===== src/rtl/practice_3.sv =====
// practice_3 -- four independent 4-bit counters sharing one clock, reset and enable.
//
// Parameters
//   C3_MAX   terminal value of the modulo counter oC3 (legal 1..15)
//
// Ports
//   iClk     system clock, every state update happens on its rising edge
//   iRst     asynchronous active-low reset, overrides everything
//   E_Count  synchronous active-high count enable shared by all counters
//   oC1      binary up-counter        0,1,...,15,0,...
//   oC2      binary down-counter      15,14,...,0,15,...
//   oC3      modulo up-counter        0,1,...,C3_MAX,0,...
//   oC4      Johnson twisted-ring     0000,1000,1100,1110,1111,0111,0011,0001,...
//
// Every output is a flop; no input reaches an output combinationally.
module practice_3 #(
  parameter int unsigned C3_MAX = 9
) (
  input  logic       iClk,
  input  logic       iRst,
  input  logic       E_Count,
  output logic [3:0] oC1,
  output logic [3:0] oC2,
  output logic [3:0] oC3,
  output logic [3:0] oC4
);

  localparam logic [3:0] C3_TOP = 4'(C3_MAX);

  logic       johnValid;
  logic [3:0] johnNext;

  // Binary up-counter; natural 4-bit overflow gives the 15 -> 0 wrap.
  always_ff @(posedge iClk or negedge iRst) begin
    if (!iRst) begin
      oC1 <= 4'd0;
    end else if (E_Count) begin
      oC1 <= oC1 + 4'd1;
    end
  end

  // Binary down-counter; natural 4-bit underflow gives the 0 -> 15 wrap.
  always_ff @(posedge iClk or negedge iRst) begin
    if (!iRst) begin
      oC2 <= 4'hF;
    end else if (E_Count) begin
      oC2 <= oC2 - 4'd1;
    end
  end

  // Modulo counter. Using >= rather than == means any out-of-range value
  // (which can only appear through an upset) recovers to 0 on the next step.
  always_ff @(posedge iClk or negedge iRst) begin
    if (!iRst) begin
      oC3 <= 4'd0;
    end else if (E_Count) begin
      if (oC3 >= C3_TOP) begin
        oC3 <= 4'd0;
      end else begin
        oC3 <= oC3 + 4'd1;
      end
    end
  end

  // Only eight of the sixteen codes belong to the Johnson ring; a stray code
  // would otherwise circulate forever in a parasitic loop, so it is forced
  // back onto the ring at 1000.
  always_comb begin
    johnValid = 1'b0;
    case (oC4)
      4'b0000, 4'b1000, 4'b1100, 4'b1110,
      4'b1111, 4'b0111, 4'b0011, 4'b0001: johnValid = 1'b1;
      default:                             johnValid = 1'b0;
    endcase
    johnNext = johnValid ? {~oC4[0], oC4[3:1]} : 4'b1000;
  end

  // Johnson counter register.
  always_ff @(posedge iClk or negedge iRst) begin
    if (!iRst) begin
      oC4 <= 4'b0000;
    end else if (E_Count) begin
      oC4 <= johnNext;
    end
  end

endmodule


===== config.mk =====
export PLATFORM = asap7
export DESIGN_NAME = practice_3
export DESIGN_NICKNAME = d
export VERILOG_FILES = /design/src/rtl/practice_3.sv
export SDC_FILE = /design/constraint.sdc
export NUM_CORES = 1
export LEC_CHECK = 0
export ABC_AREA = 1
export BUFFER_PORTS_ARGS = -buffer_cell BUFx2_ASAP7_75t_R
export CAP_MARGIN = 0
export CORE_MARGIN = 1.5
export CORE_UTILIZATION = 25
export CORNER = TC
export CTS_BUF_LIST = BUFx4_ASAP7_75t_R BUFx8_ASAP7_75t_R BUFx16f_ASAP7_75t_R
export DETAILED_ROUTE_END_ITERATION = 12
export PLACE_DENSITY = 0.52
export SYNTH_ARGS = -nofsm -noshare
export SYNTH_HDL_FRONTEND = slang
export SYNTH_SLANG_ARGS = --single-unit

===== constraint.sdc =====
# times in ps, capacitances in fF
create_clock -name iClk -period 335 [get_ports iClk]
set_input_delay 67 -clock iClk [delete_from_list [all_inputs] [get_ports iClk]]
set_output_delay 67 -clock iClk [all_outputs]
set_load 1 [all_outputs]

Word-level counts from Yosys, hierarchy flattened
Memory sizes are Yosys's and may differ from the RTL's.
Index checks and enable logic that the tools add are counted.

cells by class
  add/subtract/negate cells = 3
  order comparisons = 1
  muxes and demuxes = 2
  bitwise logic cells = 1

operators by type and width
  cell                                                                 count
  4-bit by 1-bit adder with 4-bit output (second input constant)       2
  4-bit two-way mux                                                    2
  4-bit >= comparator (second input constant)                          1
  4-bit by 1-bit subtractor with 4-bit output (second input constant)  1
  1-bit inverter                                                       1

storage, ports and cells
  bits in registers = 16
  ROM bits = 16
  input port bits = 3
  output and inout port bits = 16
  word-level logic and storage cells = 12
  memories = 1

memory list
  memory            depth  bits a word  rd ports  clocked after memory_dff  write ports  line  source
  (name not given)  16     1            1         0                         0            70    case (oC4)

Logic depth before layout (Yosys ltp)
Gate-level depths: netlist of the first run.

  word-level depth = 2
  depth in mapped cells = 6
  depth with buffers taken out = 5

Least setup slack after synthesis of the first run
No wires, ideal clock.

  kind = reg-to-reg
  start = reg oC3[0]
  end = reg oC3[2]
  library setup time = 20.6 ps
  arrival time = 163.6 ps
  required time = 314.4 ps
  setup slack = 150.8 ps
  cell stages (with the launch flop) = 4
  buffers on the path = 0
  period minus slack after synthesis = 184.2 ps
  cell sequence = DFFASRHQNx1 OR3x1 AND2x2 NOR2x2

between the ends
  cells in the longest elaborated chain, start to end = 2
  elaborated cells on any way between the ends = 3
  classes of those cells = 1 x add/sub; 1 x order compare; 1 x mux

ends and longest elaborated chain
  element                                                                        line    source
  start: declaration                                                             24      output logic [3:0] oC3,
  start signal: assignment                                                       60      oC3 <= oC3 + 4'd1;
  4-bit by 1-bit adder with 4-bit output or 4-bit >= comparator (tied branches)  60, 57
  4-bit two-way mux *                                                            57      if (oC3 >= C3_TOP) begin

Every way passes the cells marked *; elsewhere a longest branch is shown, timed or not.
A chain may end at the register's enable or synchronous reset.

Final worst setup path of the first run
  start = reg oC4[1]
  end = out oC4[1]

RTL lines
  element                   line  source
  start: declaration        25    output logic [3:0] oC4
  start signal: assignment  83    oC4 <= johnNext;

No word-level cell between the ends.

==> run_summary.xml, run 1 <==
<?xml version="1.0" encoding="UTF-8"?>
<metrics>
  <group name="clocking">
    <metric name="post_cts_resized" unit="">0</metric>
    <metric name="clk_sinks" unit="">16</metric>
    <metric name="clk_latency" unit="ps">49</metric>
    <metric name="cts_made_buffers" unit="">3</metric>
    <metric name="holdBufCountCts" unit="">0</metric>
    <metric name="clk_pin_slew_worst_paths" unit="ps">19</metric>
    <metric name="h-tree-depth" unit="">1</metric>
    <metric name="cts_setup_buffers" unit="">0</metric>
    <metric name="cts.path.max_buffers" unit="">2</metric>
    <metric name="tritoncts" unit="">built</metric>
    <metric name="clock-root-buffer" unit="">BUFx4_ASAP7_75t_R</metric>
  </group>
  <group name="power">
    <metric name="seq_power_share" unit="%">40.6</metric>
    <metric name="combPwrFrac" unit="%">50.2</metric>
    <metric name="clkPwrFrac" unit="%">9.2</metric>
    <metric name="power.net_switching" unit="W">0.000145</metric>
    <metric name="ir_worst_vdd" unit="mV">2.48</metric>
    <metric name="p_sw_share" unit="%">41.0</metric>
    <metric name="cellPowerDensity" unit="nW/um2">20900</metric>
    <metric name="internal_power" unit="W">0.000209</metric>
    <metric name="power.static_leakage" unit="nW">10.3</metric>
  </group>
  <group name="cells_and_area">
    <metric name="seq_area" unit="um2">6.07</metric>
    <metric name="layout.cells.most_common" unit="">BUFx2_ASAP7_75t_R</metric>
    <metric name="num-fill-cells" unit="">255</metric>
    <metric name="final_layout_size_suffix_gt1_share" unit="%">38.2</metric>
    <metric name="diode_insertion_count_for_antenna_repair" unit="">0</metric>
    <metric name="leading_cell_types_in_the_layout_fill_and_taps_excluded" unit="">18 x BUFx2_ASAP7_75t_R, 16 x DFFASRHQNx1_ASAP7_75t_R, 16 x TIEHIx1_ASAP7_75t_R, 12 x NOR2x1_ASAP7_75t_R, 9 x NAND2x1_ASAP7_75t_R</metric>
    <metric name="multi_input_gate_area_in_the_final_layout" unit="um2">5.92</metric>
    <metric name="areaGrowthSynthToFinish" unit="%">23.6</metric>
    <metric name="fin_area" unit="um2">17.0</metric>
    <metric name="final_nets" unit="">128</metric>
  </group>
  <group name="timing">
    <metric name="max-slew-margin-rel" unit="%">67.3</metric>
    <metric name="final.period_utilization" unit="%">78.4</metric>
    <metric name="period_needed" unit="ps">263</metric>
    <metric name="setup_total_negative_slack" unit="ps">0</metric>
    <metric name="clock_skew" unit="ps">2.02</metric>
    <metric name="slew_viol_final" unit="">0</metric>
    <metric name="max_slew.worst_pin.slew" unit="ps">105</metric>
    <metric name="unrepaired_setup_endpoints_after_global_routing" unit="">no</metric>
    <metric name="achievable-frequency" unit="MHz">3810</metric>
    <metric name="setup-violations-final" unit="">0</metric>
    <metric name="hold_violations" unit="">0</metric>
  </group>
  <group name="worst_setup_path">
    <metric name="critPathCaptureType" unit="">primary output</metric>
    <metric name="path_class" unit="">reg2out</metric>
    <metric name="critPathTopFamily" unit="">flip-flops</metric>
    <metric name="critical_path_required" unit="ps">268</metric>
    <metric name="crit_fanout" unit="">7</metric>
    <metric name="setup_crit_start_kind" unit="">register</metric>
    <metric name="timing.critical_path.arrival" unit="ps">196</metric>
    <metric name="timing.critical_path.cells" unit="">INVx8, BUFx2</metric>
    <metric name="critical_path.n_buffers_inverters" unit="">2</metric>
    <metric name="critical-path-max-stage-delay" unit="ps">102</metric>
    <metric name="cpMaxStageDelayCell" unit="">DFFASRHQNx1_ASAP7_75t_R</metric>
  </group>
  <group name="routing">
    <metric name="route.vias.total" unit="">817</metric>
    <metric name="totalWireLength" unit="um">214</metric>
    <metric name="drt_drc_violations_left" unit="">0</metric>
    <metric name="routedWlPerCell" unit="um">1.22</metric>
    <metric name="drt-m2-wl" unit="um">89</metric>
    <metric name="drt_iter0_drc" unit="">0</metric>
    <metric name="drt_first_pass_iters" unit="">1</metric>
    <metric name="highest-signal-layer" unit="">M5</metric>
    <metric name="drt.antenna.violating_nets" unit="">0</metric>
    <metric name="vias_per_cell" unit="">4.67</metric>
    <metric name="m4RoutedLength" unit="um">17</metric>
    <metric name="wl_m3" unit="um">104</metric>
  </group>
  <group name="synth">
    <metric name="flop_and_latch_count_out_of_synthesis" unit="">16</metric>
    <metric name="mappedNetlistArea" unit="um2">13.7</metric>
    <metric name="yosysWarningCount" unit="">1</metric>
    <metric name="syn-mean-instance-area" unit="um2">0.152</metric>
    <metric name="synth_cells" unit="">90</metric>
    <metric name="synth-seq-area-share" unit="%">44.2</metric>
    <metric name="post_synth_num_cell_types" unit="">22</metric>
  </group>
  <group name="grt">
    <metric name="wire_length_of_the_first_global_routing_pass" unit="um">358</metric>
    <metric name="gr-usage-all-layers" unit="%">2.50</metric>
    <metric name="grt_remaining_overflow" unit="">0</metric>
    <metric name="grt_start_max_net_pins" unit="">17</metric>
    <metric name="first_global_vias" unit="">770</metric>
  </group>
  <group name="floorplanning">
    <metric name="floorplan.die_area" unit="um2">108</metric>
    <metric name="num_rows" unit="">26</metric>
    <metric name="floorplan.io_pins" unit="">19</metric>
    <metric name="die-width" unit="um">10.4</metric>
    <metric name="die_height" unit="um">10.4</metric>
    <metric name="initial_cell_density_of_the_core" unit="%">26.6</metric>
    <metric name="floorplan.core_area" unit="um2">51.6</metric>
  </group>
  <group name="run">
    <metric name="maxCapViolations" unit="">0</metric>
  </group>
  <group name="placement">
    <metric name="globalplace.congestion" unit="">0.503</metric>
    <metric name="hpwl_dp" unit="um">172</metric>
    <metric name="place_area" unit="um2">16.7</metric>
    <metric name="io_port_bufs" unit="">18</metric>
  </group>
  <group name="worst_hold_path">
    <metric name="min_path_type" unit="">in2async</metric>
  </group>
  <group name="run_status">
    <metric name="run_status" unit="">finished clean</metric>
  </group>
</metrics>
==> sequential cells by signal, indices dropped and copies added (netlist names) <==
name and cells:
oC4 4, oC1 4, oC2 4, oC3 4
==> worst reg2reg max path, delay by kind of cell, from the launching register on <==
| family | cells | stage delay (ps) |
|---|---|---|
| AOI/OAI and AO/OA | 1 | 13 |
| and+or+nand+nor | 3 | 51 |
| buffers and inverters | 1 | 22 |
| DFF | 1 | 102 |
==> kinds of logic after synthesis <==
group                     count (synthesis)  share of synthesized area, %
AOI/OAI and AO/OA                        10                          8.29
xor gates and xnor gates                  9                          10.6
buffers and inverters                    20                          12.3
DFF                                      16                          44.2
other                                     1                         0.319
and+or+nand+nor                          34                          24.2
==> metrics by stage <==
| step | power [W] | setup WS (ps) | cells | hold WS (ps) | util (%) |
|---|---|---|---|---|---|
| global placement | 0.000324 | 104 | 172 | 58.0 | 32.3 |
| CTS | 0.000358 | 71.6 | 175 | 23.2 | 32.9 |
| floorplan | 0.000287 | 151 | 105 | 40.3 | - |
| detailed placement | 0.000325 | 101 | 172 | 58.6 | 32.3 |
| finish | 0.000354 | 72.4 | 175 | 23.2 | 32.9 |
| global route | 0.000369 | 67.9 | 175 | 24.7 | 32.9 |
==> power by group through the flow <==
stage          Clock (W)  Sequential, W  Combinational [W]
6_report       0.0000327       0.000143           0.000178
5_1_grt        0.0000347       0.000146           0.000188
4_1_cts        0.0000338       0.000144           0.000181
3_5_place_dp           0       0.000145           0.000180
3_3_place_gp           0       0.000145           0.000180
2_1_floorplan          0       0.000132           0.000155
==> cells in the mapped netlist <==
cell	count	area share, %
DFFASRHQNx1_ASAP7_75t_R	16	44
NOR2x1_ASAP7_75t_R	12	7.7
NAND2x1_ASAP7_75t_R	9	5.7
INVx1_ASAP7_75t_R	8	2.6
OAI21x1_ASAP7_75t_R	7	6.0
XOR2x2_ASAP7_75t_R	6	7.0
AND2x2_ASAP7_75t_R	3	1.9
INVx2_ASAP7_75t_R	3	1.3
NAND2x2_ASAP7_75t_R	3	3.2
NOR2x2_ASAP7_75t_R	3	3.2
AND3x1_ASAP7_75t_R	2	1.3
AOI21x1_ASAP7_75t_R	2	1.7
BUFx6f_ASAP7_75t_R	2	2.1
INVx3_ASAP7_75t_R	2	1.1
INVx4_ASAP7_75t_R	2	1.3
INVx8_ASAP7_75t_R	2	2.1
OR3x1_ASAP7_75t_R	2	1.3
XNOR2x2_ASAP7_75t_R	2	2.3
AO21x1_ASAP7_75t_R	1	0.64
BUFx12f_ASAP7_75t_R	1	1.9
TIEHIx1_ASAP7_75t_R	1	0.32
XOR2x1_ASAP7_75t_R	1	1.3
==> routing by layer <==
| metal | vias to the layer above | global-route usage (%) |
|---|---|---|
| M1 | 312 | - |
| M2 | 469 | 5.32 |
| M3 | 27 | 4.81 |
| M4 | 9 | 1.36 |
| M5 | 0 | 0.683 |
| M6 | 0 | 0 |
| M7 | - | 0 |
==> worst paths after layout <==
check	start	endpoint	slack, ps	depth (start not counted)
max	oC4[1]	oC4[1]	72	2
min	iRst	oC1[3]	23	1
max reg2reg	oC4[1]	oC4[0]	132	5
min reg2reg	oC3[3]	oC3[3]	58	1
max in group asynchronous	iRst	oC2[3]	268	1
min in group iClk	oC3[3]	oC3[3]	58	1
==> cell type report <==
class | instances | share of cell area (%)
Inverter | 17 | 6.71
Clock buffer | 3 | 1.81
Tie cell | 16 | 4.13
Sequential cell | 16 | 35.8
Tap cell | 52 | 8.94
Timing Repair Buffer | 18 | 7.74
Multi-Input combinational cell | 53 | 34.9
(Power assumes the default switching activity.)
==> run 2, diff against run 1 <==
Clock period 335 ps to 260 ps, I/O delays scaled along.
==> run 2 against run 1 <==
Count of clock-buffer cells in the layout did not move. Critical path depth did not move. Global-route usage barely moved. First-iteration DRC count rose by 4. Sequential power rose by 29%. Die area did not move. Via count fell by 0.86%. Hold slack got worse by 15 ps. Clock power rose by 29%. Sequential share of layout area did not move. Power rose by 29%. Flip-flop and latch count did not move. Largest cell class unchanged.
==> run_summary.xml, run 2 (same netlist as run 1, synthesis figures left out) <==
<?xml version="1.0" encoding="UTF-8"?>
<metrics>
  <group name="placement">
    <metric name="hpwl_dp" unit="um">173</metric>
    <metric name="globalplace.congestion" unit="">0.502</metric>
    <metric name="placed_cells_incl_taps" unit="">172</metric>
    <metric name="io_port_bufs" unit="">18</metric>
  </group>
  <group name="clocking">
    <metric name="post_cts_resized" unit="">0</metric>
    <metric name="holdBufCountCts" unit="">0</metric>
    <metric name="cts_made_buffers" unit="">3</metric>
    <metric name="clock-root-buffer" unit="">BUFx4_ASAP7_75t_R</metric>
    <metric name="cts_setup_buffers" unit="">0</metric>
    <metric name="tritoncts" unit="">built</metric>
    <metric name="clk_sinks" unit="">16</metric>
    <metric name="clk_latency" unit="ps">49</metric>
    <metric name="clk_pin_slew_worst_paths" unit="ps">19</metric>
    <metric name="h-tree-depth" unit="">1</metric>
    <metric name="cts.path.max_buffers" unit="">2</metric>
  </group>
  <group name="timing">
    <metric name="max_slew.worst_pin.slew" unit="ps">104</metric>
    <metric name="clock_skew" unit="ps">2.06</metric>
    <metric name="setup-violations-final" unit="">0</metric>
    <metric name="setup_total_negative_slack" unit="ps">0</metric>
    <metric name="slew_viol_final" unit="">0</metric>
    <metric name="achievable-frequency" unit="MHz">4040</metric>
    <metric name="max-slew-margin-rel" unit="%">67.3</metric>
    <metric name="unrepaired_setup_endpoints_after_global_routing" unit="">no</metric>
    <metric name="period_needed" unit="ps">248</metric>
    <metric name="hold_violations" unit="">0</metric>
    <metric name="final.period_utilization" unit="%">95.2</metric>
  </group>
  <group name="power">
    <metric name="clkPwrFrac" unit="%">9.3</metric>
    <metric name="power" unit="W">0.000456</metric>
    <metric name="internal_power" unit="W">0.000269</metric>
    <metric name="cellPowerDensity" unit="nW/um2">26900</metric>
    <metric name="power.static_leakage" unit="nW">10.3</metric>
    <metric name="combPwrFrac" unit="%">50.2</metric>
    <metric name="seq_power_share" unit="%">40.5</metric>
    <metric name="ir_worst_vdd" unit="mV">3.60</metric>
    <metric name="p_sw_share" unit="%">41.1</metric>
    <metric name="power.net_switching" unit="W">0.000188</metric>
  </group>
  <group name="routing">
    <metric name="vias_per_cell" unit="">4.63</metric>
    <metric name="routedWlPerCell" unit="um">1.25</metric>
    <metric name="totalWireLength" unit="um">219</metric>
    <metric name="drt.antenna.violating_nets" unit="">0</metric>
    <metric name="drt_iter0_drc" unit="">4</metric>
    <metric name="drt_drc_violations_left" unit="">0</metric>
    <metric name="route.vias.total" unit="">810</metric>
    <metric name="drt_first_pass_iters" unit="">2</metric>
  </group>
  <group name="grt">
    <metric name="grt_start_max_net_pins" unit="">17</metric>
    <metric name="first_global_vias" unit="">756</metric>
    <metric name="wire_length_of_the_first_global_routing_pass" unit="um">357</metric>
    <metric name="gr-usage-all-layers" unit="%">2.51</metric>
    <metric name="grt_remaining_overflow" unit="">0</metric>
  </group>
  <group name="floorplanning">
    <metric name="floorplan.core_area" unit="um2">51.6</metric>
    <metric name="num_rows" unit="">26</metric>
    <metric name="floorplan.die_area" unit="um2">108</metric>
    <metric name="floorplan.io_pins" unit="">19</metric>
    <metric name="die-width" unit="um">10.4</metric>
    <metric name="initial_cell_density_of_the_core" unit="%">26.6</metric>
    <metric name="die_height" unit="um">10.4</metric>
  </group>
  <group name="worst_setup_path">
    <metric name="critical_path.n_buffers_inverters" unit="">2</metric>
    <metric name="setup_crit_start_kind" unit="">register</metric>
    <metric name="critPathCaptureType" unit="">primary output</metric>
    <metric name="timing.critical_path.cells" unit="">INVx8, BUFx2</metric>
    <metric name="timing.critical_path.arrival" unit="ps">196</metric>
    <metric name="critical_path_required" unit="ps">208</metric>
    <metric name="ff2ff_path_depth" unit="">5</metric>
    <metric name="critPathTopFamily" unit="">flip-flops</metric>
    <metric name="cpMaxStageDelayCell" unit="">DFFASRHQNx1_ASAP7_75t_R</metric>
    <metric name="rrSetupSlack" unit="ps">57</metric>
    <metric name="critical_path_depth" unit="">2</metric>
    <metric name="critical-path-max-stage-delay" unit="ps">102</metric>
    <metric name="path_class" unit="">reg2out</metric>
    <metric name="crit_fanout" unit="">7</metric>
  </group>
  <group name="cells_and_area">
    <metric name="stdcell_count" unit="">175</metric>
    <metric name="layout.cells.most_common" unit="">BUFx2_ASAP7_75t_R</metric>
    <metric name="leading_cell_types_in_the_layout_fill_and_taps_excluded" unit="">18 x BUFx2_ASAP7_75t_R, 16 x DFFASRHQNx1_ASAP7_75t_R, 16 x TIEHIx1_ASAP7_75t_R, 12 x NOR2x1_ASAP7_75t_R, 9 x NAND2x1_ASAP7_75t_R</metric>
    <metric name="areaGrowthSynthToFinish" unit="%">23.6</metric>
    <metric name="final_nets" unit="">128</metric>
    <metric name="final_layout_size_suffix_gt1_share" unit="%">38.2</metric>
    <metric name="diode_insertion_count_for_antenna_repair" unit="">0</metric>
  </group>
  <group name="run">
    <metric name="maxCapViolations" unit="">0</metric>
  </group>
  <group name="run_status">
    <metric name="run_status" unit="">finished clean</metric>
  </group>
  <group name="worst_hold_path">
    <metric name="min_path_type" unit="">in2async</metric>
  </group>
</metrics>
==> run 2: path summary, 6_finish.rpt <==
path                       startpoint      to
min in group iClk             E_Count  oC4[3]
setup reg to reg               oC4[1]  oC4[0]
hold / removal                   iRst  oC1[3]
hold reg to reg                oC3[3]  oC3[3]
max in group asynchronous        iRst  oC2[3]
setup / recovery               oC4[1]  oC4[1]
==> run 2: power groups by stage <==
stage | Sequential (W) | Combinational (W) | Clock (W)
floorplan | 0.000170 | 0.000200 | 0
global placement | 0.000186 | 0.000231 | 0
detailed placement | 0.000187 | 0.000233 | 0
CTS | 0.000185 | 0.000233 | 0.0000433
global route | 0.000188 | 0.000243 | 0.0000449
finish | 0.000185 | 0.000229 | 0.0000423
==> run 2: metal layers <==
| layer | up-vias | wire (um) | track usage, % |
|---|---|---|---|
| M1 | 311 | - | - |
| M2 | 461 | 96 | 5.75 |
| M3 | 29 | 104 | 4.59 |
| M4 | 9 | 16 | 1.21 |
| M5 | 0 | 2 | 0.721 |
| M6 | 0 | 0 | 0 |
| M7 | - | 0 | 0 |
==> run 2: final cells by class <==
class                      instances  area [um2]
fill                             262        34.6
sequential                        16        6.07
multi-input combinational         53        5.92
tap                               52        1.52
timing repair buffer              18        1.31
inverter                          17        1.14
tie                               16       0.700
clock buffer                       3       0.306
==> run 2: through the flow <==
stage | worst slack [ps] | hold WS, ps | util [%] | instance area [um2]
final | 12.4 | 8.28 | 32.9 | 17.0
after global routing | 8.23 | 9.42 | 32.9 | 17.0
after CTS | 11.5 | 8.06 | 32.9 | 17.0
after detailed placement | 41.3 | 58.6 | 32.3 | 16.7
after global placement | 43.8 | 58.0 | 32.3 | 16.7
after floorplan | 75.8 | 25.3 | - | 14.4
==> run 3, diff against run 2 <==
Settings changed: HOLD_SLACK_MARGIN set to 10.0.
==> run 3 against run 2 <==
Clock power about the same. Combinational power about the same. Sequential share of layout area down 0.15 points. First-iteration DRC count down 50%. Critical path depth unchanged. Sequential power about the same. Register-to-register slack about the same. Setup slack about the same. Die area unchanged. Maximum frequency unchanged. Non-clock buffer count up 1. Critical path type unchanged. Largest cell class unchanged. Highest routed layer unchanged.
==> run_summary.xml, run 3 (same netlist as run 1, synthesis figures left out) <==
<?xml version="1.0" encoding="UTF-8"?>
<metrics>
  <group name="run_status">
    <metric name="run_status" unit="">finished clean</metric>
  </group>
  <group name="timing">
    <metric name="finalWorstSetupSlack" unit="ps">12.4</metric>
    <metric name="max-slew-margin-rel" unit="%">67.3</metric>
    <metric name="slew_viol_final" unit="">0</metric>
    <metric name="period_needed" unit="ps">248</metric>
    <metric name="achievable-frequency" unit="MHz">4040</metric>
    <metric name="unrepaired_setup_endpoints_after_global_routing" unit="">no</metric>
    <metric name="max_slew.worst_pin.slew" unit="ps">104</metric>
    <metric name="clock_skew" unit="ps">2.07</metric>
    <metric name="setup-violations-final" unit="">0</metric>
    <metric name="final.period_utilization" unit="%">95.2</metric>
    <metric name="setup_total_negative_slack" unit="ps">0</metric>
    <metric name="hold_violations" unit="">0</metric>
  </group>
  <group name="floorplanning">
    <metric name="num_rows" unit="">26</metric>
    <metric name="die-width" unit="um">10.4</metric>
    <metric name="die_height" unit="um">10.4</metric>
    <metric name="floorplan.die_area" unit="um2">108</metric>
    <metric name="floorplan.io_pins" unit="">19</metric>
    <metric name="initial_cell_density_of_the_core" unit="%">26.6</metric>
    <metric name="floorplan.core_area" unit="um2">51.6</metric>
  </group>
  <group name="grt">
    <metric name="first_global_vias" unit="">758</metric>
    <metric name="grt_start_max_net_pins" unit="">17</metric>
    <metric name="grt_remaining_overflow" unit="">0</metric>
    <metric name="gr-usage-all-layers" unit="%">2.50</metric>
    <metric name="wire_length_of_the_first_global_routing_pass" unit="um">356</metric>
  </group>
  <group name="cells_and_area">
    <metric name="leading_cell_types_in_the_layout_fill_and_taps_excluded" unit="">19 x BUFx2_ASAP7_75t_R, 16 x DFFASRHQNx1_ASAP7_75t_R, 16 x TIEHIx1_ASAP7_75t_R, 12 x NOR2x1_ASAP7_75t_R, 9 x NAND2x1_ASAP7_75t_R</metric>
    <metric name="final_nets" unit="">129</metric>
    <metric name="final_core_utilization" unit="%">33.0</metric>
    <metric name="final_layout_size_suffix_gt1_share" unit="%">38.7</metric>
    <metric name="layout.cells.most_common" unit="">BUFx2_ASAP7_75t_R</metric>
    <metric name="diode_insertion_count_for_antenna_repair" unit="">0</metric>
    <metric name="areaGrowthSynthToFinish" unit="%">24.1</metric>
  </group>
  <group name="clocking">
    <metric name="clk_latency" unit="ps">49</metric>
    <metric name="clock-root-buffer" unit="">BUFx4_ASAP7_75t_R</metric>
    <metric name="cts.path.max_buffers" unit="">2</metric>
    <metric name="h-tree-depth" unit="">1</metric>
    <metric name="cts_setup_buffers" unit="">0</metric>
    <metric name="clk_pin_slew_worst_paths" unit="ps">19</metric>
    <metric name="tritoncts" unit="">built</metric>
    <metric name="cts_made_buffers" unit="">3</metric>
    <metric name="clk_sinks" unit="">16</metric>
  </group>
  <group name="worst_setup_path">
    <metric name="crit_fanout" unit="">7</metric>
    <metric name="critPathCaptureType" unit="">primary output</metric>
    <metric name="critical-path-max-stage-delay" unit="ps">102</metric>
    <metric name="setup_crit_start_kind" unit="">register</metric>
    <metric name="timing.critical_path.arrival" unit="ps">196</metric>
    <metric name="critical_path_required" unit="ps">208</metric>
    <metric name="cpMaxStageDelayCell" unit="">DFFASRHQNx1_ASAP7_75t_R</metric>
    <metric name="path_class" unit="">reg2out</metric>
    <metric name="timing.critical_path.cells" unit="">INVx8, BUFx2</metric>
  </group>
  <group name="power">
    <metric name="cellPowerDensity" unit="nW/um2">26800</metric>
    <metric name="power.static_leakage" unit="nW">10.4</metric>
    <metric name="ir_worst_vdd" unit="mV">3.60</metric>
  </group>
  <group name="routing">
    <metric name="drt_iter0_drc" unit="">2</metric>
    <metric name="drt.antenna.violating_nets" unit="">0</metric>
    <metric name="route.vias.total" unit="">810</metric>
    <metric name="routedWlPerCell" unit="um">1.24</metric>
    <metric name="drt_first_pass_iters" unit="">2</metric>
    <metric name="totalWireLength" unit="um">218</metric>
    <metric name="vias_per_cell" unit="">4.60</metric>
    <metric name="drt_drc_violations_left" unit="">0</metric>
  </group>
  <group name="placement">
    <metric name="globalplace.congestion" unit="">0.502</metric>
    <metric name="hpwl_dp" unit="um">173</metric>
    <metric name="io_port_bufs" unit="">18</metric>
    <metric name="place_worst_setup_slack" unit="ps">41.3</metric>
  </group>
  <group name="worst_hold_path">
    <metric name="min_path_type" unit="">in2async</metric>
  </group>
  <group name="run">
    <metric name="maxCapViolations" unit="">0</metric>
  </group>
</metrics>
[run 3: power by group]
group	internal (W)	switching (W)
combinational	0.000119	0.000110
sequential	0.000129	0.0000559
clock	0.0000209	0.0000214
[run 3: final cells by class]
type | instances | area [um2]
inverter | 17 | 1.14
sequential | 16 | 6.07
fill | 261 | 34.5
multi-input combinational | 53 | 5.92
tap | 52 | 1.52
timing repair buffer | 19 | 1.39
clock buffer | 3 | 0.306
tie | 16 | 0.700
[run 3: final timing paths]
kind | startpoint | endpoint | cells after the start | slack (ps)
max reg2reg | oC4[1] | oC4[0] | 5 | 57
min reg2reg | oC3[3] | oC3[3] | 1 | 58
max in group asynchronous | iRst | oC2[3] | 2 | 191
min in group iClk | E_Count | oC4[3] | 3 | 53
max | oC4[1] | oC4[1] | 2 | 12
min | iRst | oC1[3] | 2 | 24
[run 3: worst max-delay path, delay by kind of cell (launching register included)]
kind / cells / cell delay, ps
buffers and inverters: 2 / 44
DFF: 1 / 102
[run 3: what timing repair did]
item / in CTS / in global routing
hold endpoints to repair: 12 / 0
resized for setup: 0 / 0
hold buffers: 1 / 0
[run 3: per-layer routing]
metal	routed length (um)	vias to the layer above	share of wire (%)	GRT usage, %
M1	-	313	-	-
M7	0	-	0	0
M4	17	9	7.8	1.21
M2	94	458	43	5.72
M3	103	30	47	4.59
M5	2	0	0.92	0.721
M6	0	0	0	0
[run 3: metrics by stage]
| stage | cell area (um2) | total power (W) | hold slack (ps) | cells |
|---|---|---|---|---|
| finish | 17.0 | 0.000456 | 23.6 | 176 |
| detailed placement | 16.7 | 0.000420 | 58.6 | 172 |
| floorplan | 14.4 | 0.000370 | 25.3 | 105 |
| global placement | 16.7 | 0.000418 | 58.0 | 172 |
| global route | 17.0 | 0.000476 | 24.9 | 176 |
| CTS | 17.0 | 0.000462 | 23.6 | 176 |
